==> src/rtl/conv_window_gen_if.sv <==
// Pixel-stream in / window-stream out bundle for the sliding-window generator.
// Latency: none (wires only).
// Backpressure: none; the source pushes pixels with pix_valid, the sink samples windows on en_out.
interface conv_window_gen_if #(
  parameter int KERNEL = 3,
  parameter int N      = 4
);
  logic [N-1:0]               pix_in;
  logic                       pix_valid;
  logic                       frame_start;
  logic [KERNEL*KERNEL*N-1:0] data2conv;
  logic                       en_out;
  logic                       frame_done;

  // Pixel source / window consumer side
  modport master (
    output pix_in, pix_valid, frame_start,
    input  data2conv, en_out, frame_done
  );

  // Window generator side
  modport slave (
    input  pix_in, pix_valid, frame_start,
    output data2conv, en_out, frame_done
  );
endinterface

==> src/rtl/conv_window_gen.sv <==
// Sliding KERNELxKERNEL window generator over a raster pixel stream ("valid" convolution, no padding).
// Latency: window and en_out registered, one cycle after the accepting edge; one window per cycle.
// Backpressure: none; gaps in pix_valid stall all state and suppress strobes.
module conv_window_gen #(
  parameter int KERNEL = 3,
  parameter int N      = 4,
  parameter int IMG_W  = 8,
  parameter int IMG_H  = 8
) (
  input  logic              clk,
  input  logic              rst,
  conv_window_gen_if.slave  bus
);

  localparam int CW = (IMG_W > 1) ? $clog2(IMG_W) : 1;
  localparam int RW = (IMG_H > 1) ? $clog2(IMG_H) : 1;
  localparam int WW = KERNEL * KERNEL * N;

  logic [CW-1:0] col, cur_col, col_nxt;
  logic [RW-1:0] row, cur_row, row_nxt;
  logic          win_ok, last_pix;

  logic [N-1:0]  col_vec [KERNEL];
  logic [N-1:0]  win     [KERNEL][KERNEL];
  logic [N-1:0]  win_nxt [KERNEL][KERNEL];
  logic [WW-1:0] win_flat;

  logic [WW-1:0] data_q;
  logic          en_q, done_q;

  assign bus.data2conv  = data_q;
  assign bus.en_out     = en_q;
  assign bus.frame_done = done_q;

  // Position of the current pixel; frame_start forces it to (0,0)
  always_comb begin
    cur_col  = bus.frame_start ? '0 : col;
    cur_row  = bus.frame_start ? '0 : row;
    win_ok   = (int'(cur_row) >= KERNEL - 1) && (int'(cur_col) >= KERNEL - 1);
    last_pix = (int'(cur_row) == IMG_H - 1) && (int'(cur_col) == IMG_W - 1);
    col_nxt  = cur_col + 1'b1;
    row_nxt  = cur_row;
    if (int'(cur_col) == IMG_W - 1) begin
      col_nxt = '0;
      row_nxt = (int'(cur_row) == IMG_H - 1) ? '0 : cur_row + 1'b1;
    end
  end

  generate
    if (KERNEL > 1) begin : g_lb
      // lb[0] is the previous line, lb[KERNEL-2] the oldest; contents are never reset
      logic [N-1:0] lb [KERNEL-1][IMG_W];

      // Column vector: oldest line on top, incoming pixel at the bottom
      always_comb begin
        col_vec[KERNEL-1] = bus.pix_in;
        for (int r = 0; r < KERNEL - 1; r++) begin
          col_vec[r] = lb[KERNEL-2-r][cur_col];
        end
      end

      // Push the incoming pixel down the line-memory column at the current position
      always_ff @(posedge clk) begin
        if (bus.pix_valid) begin
          lb[0][cur_col] <= bus.pix_in;
          for (int b = 1; b < KERNEL - 1; b++) begin
            lb[b][cur_col] <= lb[b-1][cur_col];
          end
        end
      end
    end else begin : g_nolb
      // Single-pixel window: the column is just the incoming pixel
      always_comb begin
        col_vec[0] = bus.pix_in;
      end
    end
  endgenerate

  // Next window: shift left one column, new column enters on the right; also pack for output
  always_comb begin
    win_flat = '0;
    for (int r = 0; r < KERNEL; r++) begin
      for (int c = 0; c < KERNEL - 1; c++) begin
        win_nxt[r][c] = win[r][c+1];
      end
      win_nxt[r][KERNEL-1] = col_vec[r];
    end
    for (int r = 0; r < KERNEL; r++) begin
      for (int c = 0; c < KERNEL; c++) begin
        win_flat[(r*KERNEL+c)*N +: N] = win_nxt[r][c];
      end
    end
  end

  // Raster position counters, advanced once per accepted pixel
  always_ff @(posedge clk or negedge rst) begin
    if (!rst) begin
      col <= '0;
      row <= '0;
    end else if (bus.pix_valid) begin
      col <= col_nxt;
      row <= row_nxt;
    end
  end

  // Window register array, shifted on every accepted pixel
  always_ff @(posedge clk or negedge rst) begin
    if (!rst) begin
      for (int r = 0; r < KERNEL; r++) begin
        for (int c = 0; c < KERNEL; c++) begin
          win[r][c] <= '0;
        end
      end
    end else if (bus.pix_valid) begin
      win <= win_nxt;
    end
  end

  // Output stage: data only updates on a real window so it holds between strobes
  always_ff @(posedge clk or negedge rst) begin
    if (!rst) begin
      data_q <= '0;
      en_q   <= 1'b0;
      done_q <= 1'b0;
    end else begin
      en_q   <= bus.pix_valid && win_ok;
      done_q <= bus.pix_valid && win_ok && last_pix;
      if (bus.pix_valid && win_ok) begin
        data_q <= win_flat;
      end
    end
  end

endmodule

==> src/flat_wrapper.sv <==
// flat-port wrapper written by rule: the top's interface ports become plain ports
module conv_window_gen_flat 
#(
  parameter int KERNEL = 3,
  parameter int N      = 4,
  parameter int IMG_W  = 8,
  parameter int IMG_H  = 8
)
  (clk, rst, bus_pix_in, bus_pix_valid, bus_frame_start, bus_data2conv, bus_en_out, bus_frame_done);
  conv_window_gen_if #(.KERNEL(KERNEL), .N(N)) bus_i ();
  input  logic clk;
  input  logic rst;
  input wire logic [$bits(bus_i.pix_in)-1:0] bus_pix_in;
  input wire logic [$bits(bus_i.pix_valid)-1:0] bus_pix_valid;
  input wire logic [$bits(bus_i.frame_start)-1:0] bus_frame_start;
  output wire logic [$bits(bus_i.data2conv)-1:0] bus_data2conv;
  output wire logic [$bits(bus_i.en_out)-1:0] bus_en_out;
  output wire logic [$bits(bus_i.frame_done)-1:0] bus_frame_done;
  assign bus_i.pix_in = bus_pix_in;
  assign bus_i.pix_valid = bus_pix_valid;
  assign bus_i.frame_start = bus_frame_start;
  assign bus_data2conv = bus_i.data2conv;
  assign bus_en_out = bus_i.en_out;
  assign bus_frame_done = bus_i.frame_done;
  conv_window_gen #(.KERNEL(KERNEL), .N(N), .IMG_W(IMG_W), .IMG_H(IMG_H)) u_core (.clk(clk), .rst(rst), .bus(bus_i));
endmodule
==> config.mk <==
export PLATFORM = ihp-sg13g2
export DESIGN_NAME = conv_window_gen_flat
export DESIGN_NICKNAME = d
export VERILOG_FILES = /design/src/rtl/conv_window_gen_if.sv /design/src/rtl/conv_window_gen.sv /design/src/flat_wrapper.sv
export SDC_FILE = /design/constraint.sdc
export NUM_CORES = 1
export LEC_CHECK = 0
export ABC_AREA = 1
export BUFFER_PORTS_ARGS = -buffer_cell sg13g2_buf_2
export CELL_PAD_IN_SITES_DETAIL_PLACEMENT = 2
export CELL_PAD_IN_SITES_GLOBAL_PLACEMENT = 2
export CORE_UTILIZATION = 40
export DETAILED_ROUTE_END_ITERATION = 10
export GPL_TIMING_DRIVEN = 0
export PLACE_DENSITY_LB_ADDON = 0.1
export REMOVE_ABC_BUFFERS = 1
export SYNTH_ARGS = -nofsm -noshare
export SYNTH_HDL_FRONTEND = slang
export SYNTH_SLANG_ARGS = --single-unit
==> constraint.sdc <==
create_clock -name clk -period 1.1 [get_ports clk]
set_input_delay 0.22 -clock clk [delete_from_list [all_inputs] [get_ports clk]]
set_output_delay 0.22 -clock clk [all_outputs]
set_load 0.02 [all_outputs]
# Yosys cells after proc, flatten, opt, wreduce, memory -nomap -nowiden
# Memories as Yosys holds them, arrays and structs flattened.
# Cells that the tools add are included.
[classes]
n_lt_le_gt_ge = 4
eq_ne = 2
addsub = 2
reduce_logical = 5
bitwise = 1
mux = 15
[ops]
columns = ["operator", "count"]
rows = [
  ["$mux 32", 1],
  ["$bmux 4 s3", 2],
  ["$mux 4", 5],
  ["$mux 3", 5],
  ["$demux 4 s3", 1],
  ["$add 3x1->3 const B", 2],
  ["$eq 3x1->1 const B", 2],
  ["$ge 3x2->1 const B", 2],
  ["$logic_and 1x1->1", 5],
  ["$ge 4x4->1 const B", 1],
  ["$lt 4x1->1 const B", 1],
  ["$not 3->4", 1],
  ["$mux 1", 1],
]
[word_totals]
ramBits = 64
register_bits = 68
mem_count = 1
output_inout_bits = 38
inputBits = 8
[memory_table]
columns = ["memory", "depth", "word_bits", "read_ports", "rd_ports_with_merged_regs", "write_ports", "line_no", "rtl"]
rows = [
  ["u_core.g_lb.lb", 2, 32, 2, 0, 2, "conv_window_gen.sv:52", "logic [N-1:0] lb [KERNEL-1][IMG_W];"],
]

# Logic depth before layout (Yosys ltp)
# Gate-level depths: netlist (run 1).
[logic_depth]
ltp_word = 7
depth_mapped = 12
depth_no_buf = 10

# Worst setup path after synthesis (run 1)
# OpenSTA, ideal clock, no wires.
[synth_path]
kind = "register to register"
start = "register u_core.col[2]"
end = "register u_core.data_q[35], in the netlist u_core.bus.data2conv[35]"
path_stages_with_launch = 10
setup_time_ps = 127
required_ps = 973
setup_slack_ps = 89
path_buffers = 4
arrival_time_ps = 884
path_cell_list = "dfrbpq_1 -> buf_16 -> o21ai_1 -> buf_4 -> inv_2 -> nand2_2 -> buf_4 -> buf_8 -> nand2_1 -> o21ai_1"
[synth_via]
elab_chain_len = 4
[synth_rtl]
columns = ["item", "line_no", "rtl"]
rows = [
  ["start, declared", "conv_window_gen.sv:19", "logic [CW-1:0] col, cur_col, col_nxt;"],
  ["start signal, assigned", "conv_window_gen.sv:101", "col <= col_nxt;"],
  ["$mux 3", "conv_window_gen.sv:37", "cur_col = bus.frame_start ? '0 : col;"],
  ["$ge 3x2->1", "conv_window_gen.sv:39", "win_ok = (int'(cur_row) >= KERNEL - 1) && (int'(cur_col) >= KERNEL - 1);"],
  ["$logic_and 1x1->1", "conv_window_gen.sv:39", ""],
  ["$logic_and 1x1->1", "conv_window_gen.sv:128", "if (bus.pix_valid && win_ok) begin"],
  ["end signal, assigned", "conv_window_gen.sv:129", "data_q <= win_flat;"],
  ["end, declared", "conv_window_gen.sv:28", "logic [WW-1:0] data_q;"],
]
# No other way between the ends.
# A chain may end at the register's enable or synchronous reset.

==> impl_metrics.py, run 1 <==
metrics = {
    "critical_path": {
        "rrSetupSlack_ns": -0.27,
        "arrival_ns": 1.62,
        "cp-startpoint": "u_core.col[0]",
        "crit_path_end_kind": "flop",
        "crit_required_ns": 1.35,
        "worstSetupPathType": "flop to flop",
        "worst-path-max-fanout": 8,
        "reg2reg_from": "u_core.col[0]",
        "start_kind": "flop",
    },
    "floorplan": {
        "ios": 46,
        "core_mm2": 0.0272,
        "die_w_um": 202,
        "taps": 0,
        "start_util": 0.413,
        "die_height_um": 202,
        "fp.dieArea_mm2": 0.0410,
        "rows": 43,
    },
    "global_routing": {
        "grt_max_degree": 17,
        "grt_pass1_vias": 5792,
        "grt_pass1_wl_um": 43800,
        "grt_antenna_before_repair": 0,
        "grt_overflow": 0,
        "grtUsageTotal": 0.0941,
    },
    "detailed_routing": {
        "drt-vias-per-instance": 5.96,
        "route.detailed.drc": 0,
        "wl_um": 33200,
        "drtIter0Drc": 310,
        "dr.pass1.iters": 4,
        "wl_per_cell_um": 34.9,
        "dr_total_vias": 5665,
        "ant_nets": 0,
    },
    "final_layout": {
        "drive_gt1_frac": 0.354,
        "area_growth_pct": 38.5,
        "fillers": 1589,
        "diodes": 0,
        "fin_nets": 956,
        "final_common_cell": "nand2_1",
        "final_cell_mix": "166 x nand2_1, 129 x dfrbpq_1, 93 x nand2_2",
    },
    "timing": {
        "final_hold_viol_count": 0,
        "finalClockSkew_ns": 0.00756,
        "slew_headroom": 0.879,
        "fmax_mhz": 729,
        "drv_slew": 0,
        "fin_crit_sh": 1.25,
        "setup_violations": 103,
        "worst_pin_slew_ns": 0.303,
        "fin_ws_ns": -0.272,
        "final.setup.tns_ns": -10.94,
        "rsz0062_at_grt": "true",
        "fin_crit_ns": 1.37,
        "drv_fanout": 1,
        "timing.hold.ws_ns": 0.0977,
    },
    "run_status": {
        "violations": "max-fanout violations, negative setup slack",
        "status": "finished with violations",
    },
    "clock_tree": {
        "clkSlewWorstSetupHoldPaths_ns": 0.03,
        "cts_num_sinks": 132,
        "clock_path_buffers": 3,
        "cts_buffers": 49,
        "cts_max_level": 5,
        "tritoncts": "built",
        "clock_latency_ns": 0.38,
        "ctsRootBufferMaster": "buf_8",
    },
    "synthesis": {
        "yosys_warnings": 1,
        "ys_seq_elements": 132,
        "yosysSeqAreaShare": 0.576,
        "syn_avg_cell_area_um2": 16.5,
        "netlist_area_mm2": 0.0112,
        "ys_types": 24,
        "syn_inst": 682,
    },
    "placement": {
        "routabilityCongestion": 0.468,
        "port_buffers": 45,
        "hpwl_um": 18300,
        "dp_slack_ns": -1.39,
    },
    "hold_path": {
        "hold_start": "bus_pix_in[3]",
        "hold_path.class": "input pin to flop",
    },
    "pwr": {
        "leakage_nw": 844,
        "p_per_area_mw_per_mm2": 1200,
        "vdd_drop_max_v": 0.0297,
    },
    "flow_run": {
        "maxCapViolCount": 0,
    },
}
[cells by family (layout without fill, tap and decap cells)]
logic type / Yosys count / in the layout / synth area share
muxes: 8 / 8 / 0.0129
AOI/OAI and AO/OA: 83 / 83 / 0.0671
and+or+nand+nor: 368 / 368 / 0.261
buffers and inverters: 90 / 295 / 0.0825
DFF: 132 / 132 / 0.576
other: 1 / 64 / 0.000647
[routing by layer]
| metal | wire length [um] | global-route usage |
|---|---|---|
| Metal5 | 0 | 0 |
| Metal4 | 1590 | 0.00388 |
| Metal2 | 19700 | 0.258 |
| Metal3 | 11900 | 0.130 |
[worst max-delay path, stage by stage, from the launching register on]
cell and delay, ns:
dfrbpq_2 0.20, buf_8 0.08, nand3_1 0.10, buf_4 0.12
buf_1 0.08, nor3_1 0.17, nor2_2 0.09, nand3_1 0.09
buf_4 0.13, buf_16 0.09, nand2_2 0.05, nand2_2 0.04
[layout make-up]
class / instances / area [um2] / share of cell area
clock buffers: 49 / 1500 / 0.0968
clock inverters: 4 / 21.8 / 0.00140
inverters: 53 / 339 / 0.0218
multi-input cells: 459 / 4220 / 0.271
flip-flops and latches: 132 / 6470 / 0.416
tie cells: 64 / 464 / 0.0299
repair buffers: 189 / 2520 / 0.162
[power breakdown]
part	total (mW)	internal (mW)	switching, mW
clock	6.24	4.32	1.92
sequential	9.03	8.45	0.578
combinational	3.42	1.51	1.91
total	18.7	14.3	4.41
[per-stage QoR]
step | area [um2] | cells | power (mW) | util
floorplan | 11100 | 708 | 10.2 | -
CTS | 14800 | 922 | 18.0 | 0.545
global route | 15500 | 950 | 19.4 | 0.572
detailed placement | 12000 | 821 | 11.2 | 0.441
finish | 15500 | 950 | 18.7 | 0.572
global placement | 11500 | 753 | 10.9 | 0.423
[repair_timing]
item | in CTS | in global routing
setup buffers | 53 | 28
setup endpoints to repair | 116 | 101
pin swaps | 28 | 24
hold endpoints to repair | 2 | 3
resized for setup | 187 | 89
hold buffers | 1 | 2
[sequential cells by signal, indices dropped and copies added (netlist names)]
name and count:
u_core.bus.en_out 1, u_core.g_lb.lb 64, u_core.bus.data2conv 36, u_core.col 3, u_core.row 3, u_core.win 24
u_core.bus.frame_done 1
[synth_stat cells]
cell,n,area (um2)
o21ai_1,57,517
buf_8,13,307
dfrbpq_1,132,6470
nand3_1,40,363
buf_4,11,160
nor2b_1,10,90.7
nor2b_2,1,12.7
buf_16,1,45.4
nor3_1,6,54.4
buf_1,6,43.5
nand4_1,1,10.9
nor2_1,34,247
nor3_2,1,16.3
nand2b_1,9,81.6
nand2_1,234,1700
tiehi,1,7.26
nand2_2,25,272
inv_8,1,18.1
mux2_1,8,145
buf_2,6,54.4
nor2_2,7,76.2
a21oi_1,26,236
inv_1,44,240
inv_2,8,58.1
[final timing paths]
check / to / cells past startpoint
worst min register to register: u_core.bus.data2conv[13] / 2
min in group asynchronous: u_core.win[0] / 3
max in group asynchronous: u_core.bus.data2conv[15] / 5
worst max-delay path: u_core.g_lb.lb[0][53] / 11
worst min-delay path: u_core.g_lb.lb[0][15] / 3
worst max register to register: u_core.g_lb.lb[0][53] / 11
No activity file was read; power rests on OpenSTA's default activity.
==> run 2, diff against run 1 <==
--- a/config.mk
+++ b/config.mk
@@ -6,13 +6,13 @@
 export NUM_CORES = 1
 export LEC_CHECK = 0
 export ABC_AREA = 1
-export BUFFER_PORTS_ARGS = -buffer_cell sg13g2_buf_2
+export BUFFER_PORTS_ARGS = -buffer_cell sg13g2_buf_4
 export CELL_PAD_IN_SITES_DETAIL_PLACEMENT = 2
 export CELL_PAD_IN_SITES_GLOBAL_PLACEMENT = 2
 export CORE_UTILIZATION = 40
 export DETAILED_ROUTE_END_ITERATION = 10
 export GPL_TIMING_DRIVEN = 0
-export PLACE_DENSITY_LB_ADDON = 0.1
+export PLACE_DENSITY_LB_ADDON = 0.15
 export REMOVE_ABC_BUFFERS = 1
 export SYNTH_ARGS = -nofsm -noshare
 export SYNTH_HDL_FRONTEND = slang
==> impl_metrics.py, run 2 (synthesis gave the netlist of run 1 again) <==
metrics = {
    "timing": {
        "final.setup.tns_ns": -21.78,
        "drv_fanout": 1,
        "fin_crit_ns": 1.47,
        "drv_slew": 0,
        "setup_violations": 110,
        "worst_pin_slew_ns": 0.316,
        "final_hold_viol_count": 0,
        "finalClockSkew_ns": 0.0315,
        "rsz0062_at_grt": "true",
        "slew_headroom": 0.874,
        "fin_crit_sh": 1.34,
        "fin_ws_ns": -0.372,
        "fmax_mhz": 679,
    },
    "floorplan": {
        "die_w_um": 202,
        "start_util": 0.413,
        "rows": 43,
        "die_height_um": 202,
        "core_mm2": 0.0272,
        "ios": 46,
        "fp.dieArea_mm2": 0.0410,
        "taps": 0,
    },
    "global_routing": {
        "grt_pass1_wl_um": 46200,
        "grtUsageTotal": 0.101,
        "grt_overflow": 0,
        "grt_pass1_vias": 5930,
        "grt_antenna_before_repair": 0,
        "grt_max_degree": 17,
    },
    "detailed_routing": {
        "wl_metal2_um": 21100,
        "drt-vias-per-instance": 6.31,
        "route.metal4.wl_um": 1550,
        "dr.pass1.iters": 4,
        "wl_metal3_um": 13000,
        "dr_total_vias": 5915,
        "route.detailed.drc": 0,
        "ant_nets": 0,
        "wl_per_cell_um": 38.0,
        "drtIter0Drc": 447,
        "wl_um": 35700,
    },
    "critical_path": {
        "crit_required_ns": 1.34,
        "start_kind": "flop",
        "cp.buffers_inverters": 6,
        "arrival_ns": 1.71,
        "crit_path_end_kind": "flop",
        "crit_family": "buffers and inverters",
        "crit_chain": "buf_2 > inv_2 > nor2_2 > buf_8 > buf_1 > nand3_1 > nand2_1 > nand2_1 > nand3_1 > buf_4 > buf_16 > nand2_2 > nand2_1",
        "worstSetupPathType": "flop to flop",
        "cpMostUsedCell": "nand2_1",
        "max_stage_delay_ns": 0.25,
        "worst-path-max-fanout": 8,
        "crit_path_top_delay_cell": "dfrbpq_2",
    },
    "final_layout": {
        "drive_gt1_frac": 0.382,
        "regMostFlops": "u_core.g_lb.lb",
        "fin_nets": 944,
        "final_cell_mix": "163 x nand2_1, 129 x dfrbpq_1, 96 x nand2_2",
        "largest_reg_flops": 64,
        "fillers": 1537,
        "area_growth_pct": 41.6,
        "diodes": 0,
        "final_common_cell": "nand2_1",
    },
    "placement": {
        "hpwl_um": 18700,
        "port_buffers": 45,
        "routabilityCongestion": 0.475,
    },
    "clock_tree": {
        "clock_latency_ns": 0.39,
        "clkSlewWorstSetupHoldPaths_ns": 0.03,
        "cts_buffers": 49,
        "cts_max_level": 5,
        "cts_num_sinks": 132,
        "ctsRootBufferMaster": "buf_8",
        "cts_hold_buf": 0,
        "clock_path_buffers": 3,
        "tritoncts": "built",
    },
    "hold_path": {
        "hold_path.class": "input pin to flop",
    },
    "pwr": {
        "p_total_mw": 19.2,
        "vdd_drop_max_v": 0.0344,
        "p_per_area_mw_per_mm2": 1210,
        "leakage_nw": 838,
    },
    "run_status": {
        "status": "finished with violations",
        "violations": "max-fanout violations, negative setup slack",
    },
    "flow_run": {
        "maxCapViolCount": 0,
    },
}
==> run 2: report_power, final <==
group / switching, mW / internal, mW / total (mW)
clock: 1.98 / 4.33 / 6.30
sequential: 0.672 / 8.46 / 9.13
combinational: 2.07 / 1.69 / 3.77
==> run 2: timing repair <==
item                       CTS  global route
resized for setup          197           115
setup buffers               50            29
setup endpoints to repair  116           113
pin swaps                   28            36
==> run 2: worst paths after layout <==
| check | from | to | slack (ns) | depth (start not counted) |
|---|---|---|---|---|
| worst min-delay path | bus_pix_in[1] | u_core.g_lb.lb[0][1] | 0.01 | 3 |
| worst max-delay path | u_core.col[0] | u_core.g_lb.lb[0][52] | -0.37 | 13 |
| min in group asynchronous | rst | u_core.win[17] | 0.25 | 2 |
| worst min register to register | u_core.g_lb.lb[0][29] | u_core.g_lb.lb[0][29] | 0.29 | 2 |
| max in group asynchronous | rst | u_core.win[24] | 0.04 | 5 |
| worst max register to register | u_core.col[0] | u_core.g_lb.lb[0][52] | -0.37 | 13 |
==> run 2: tightest hold or removal path: stages <==
cell	delay [ns]
buf_4	0.07
nand2_2	0.03
o21ai_1	0.04
==> run 2: cell type report <==
class / instances / area (um2) / area share
clock inverter: 4 / 21.8 / 0.00137
multi-input combinational: 459 / 4340 / 0.273
clock buffer: 49 / 1500 / 0.0947
tie: 64 / 464 / 0.0292
inverter: 53 / 363 / 0.0228
timing repair buffer: 177 / 2720 / 0.171
sequential: 132 / 6470 / 0.407
==> run 2: routing by layer <==
| layer | vias to the layer above | global-route usage | share of wire |
|---|---|---|---|
| Metal1 | 2721 | - | - |
| Metal2 | 3026 | 0.278 | 0.59 |
| Metal3 | 168 | 0.135 | 0.36 |
| Metal4 | 0 | 0.00712 | 0.043 |
| Metal5 | - | 0 | 0 |
==> run 2: through the flow <==
stage                     hold WS [ns]  setup slack (ns)   util  area, um2  cells
after CTS                      0.00231            -0.135  0.552      15000    915
after global routing           -0.0420            -0.490  0.585      15900    938
after detailed placement         0.281             -1.35  0.450      12200    820
after global placement           0.275             -1.30  0.432      11700    753
final                           0.0134            -0.372  0.585      15900    938
after floorplan                  0.265            -0.398      -      11100    708
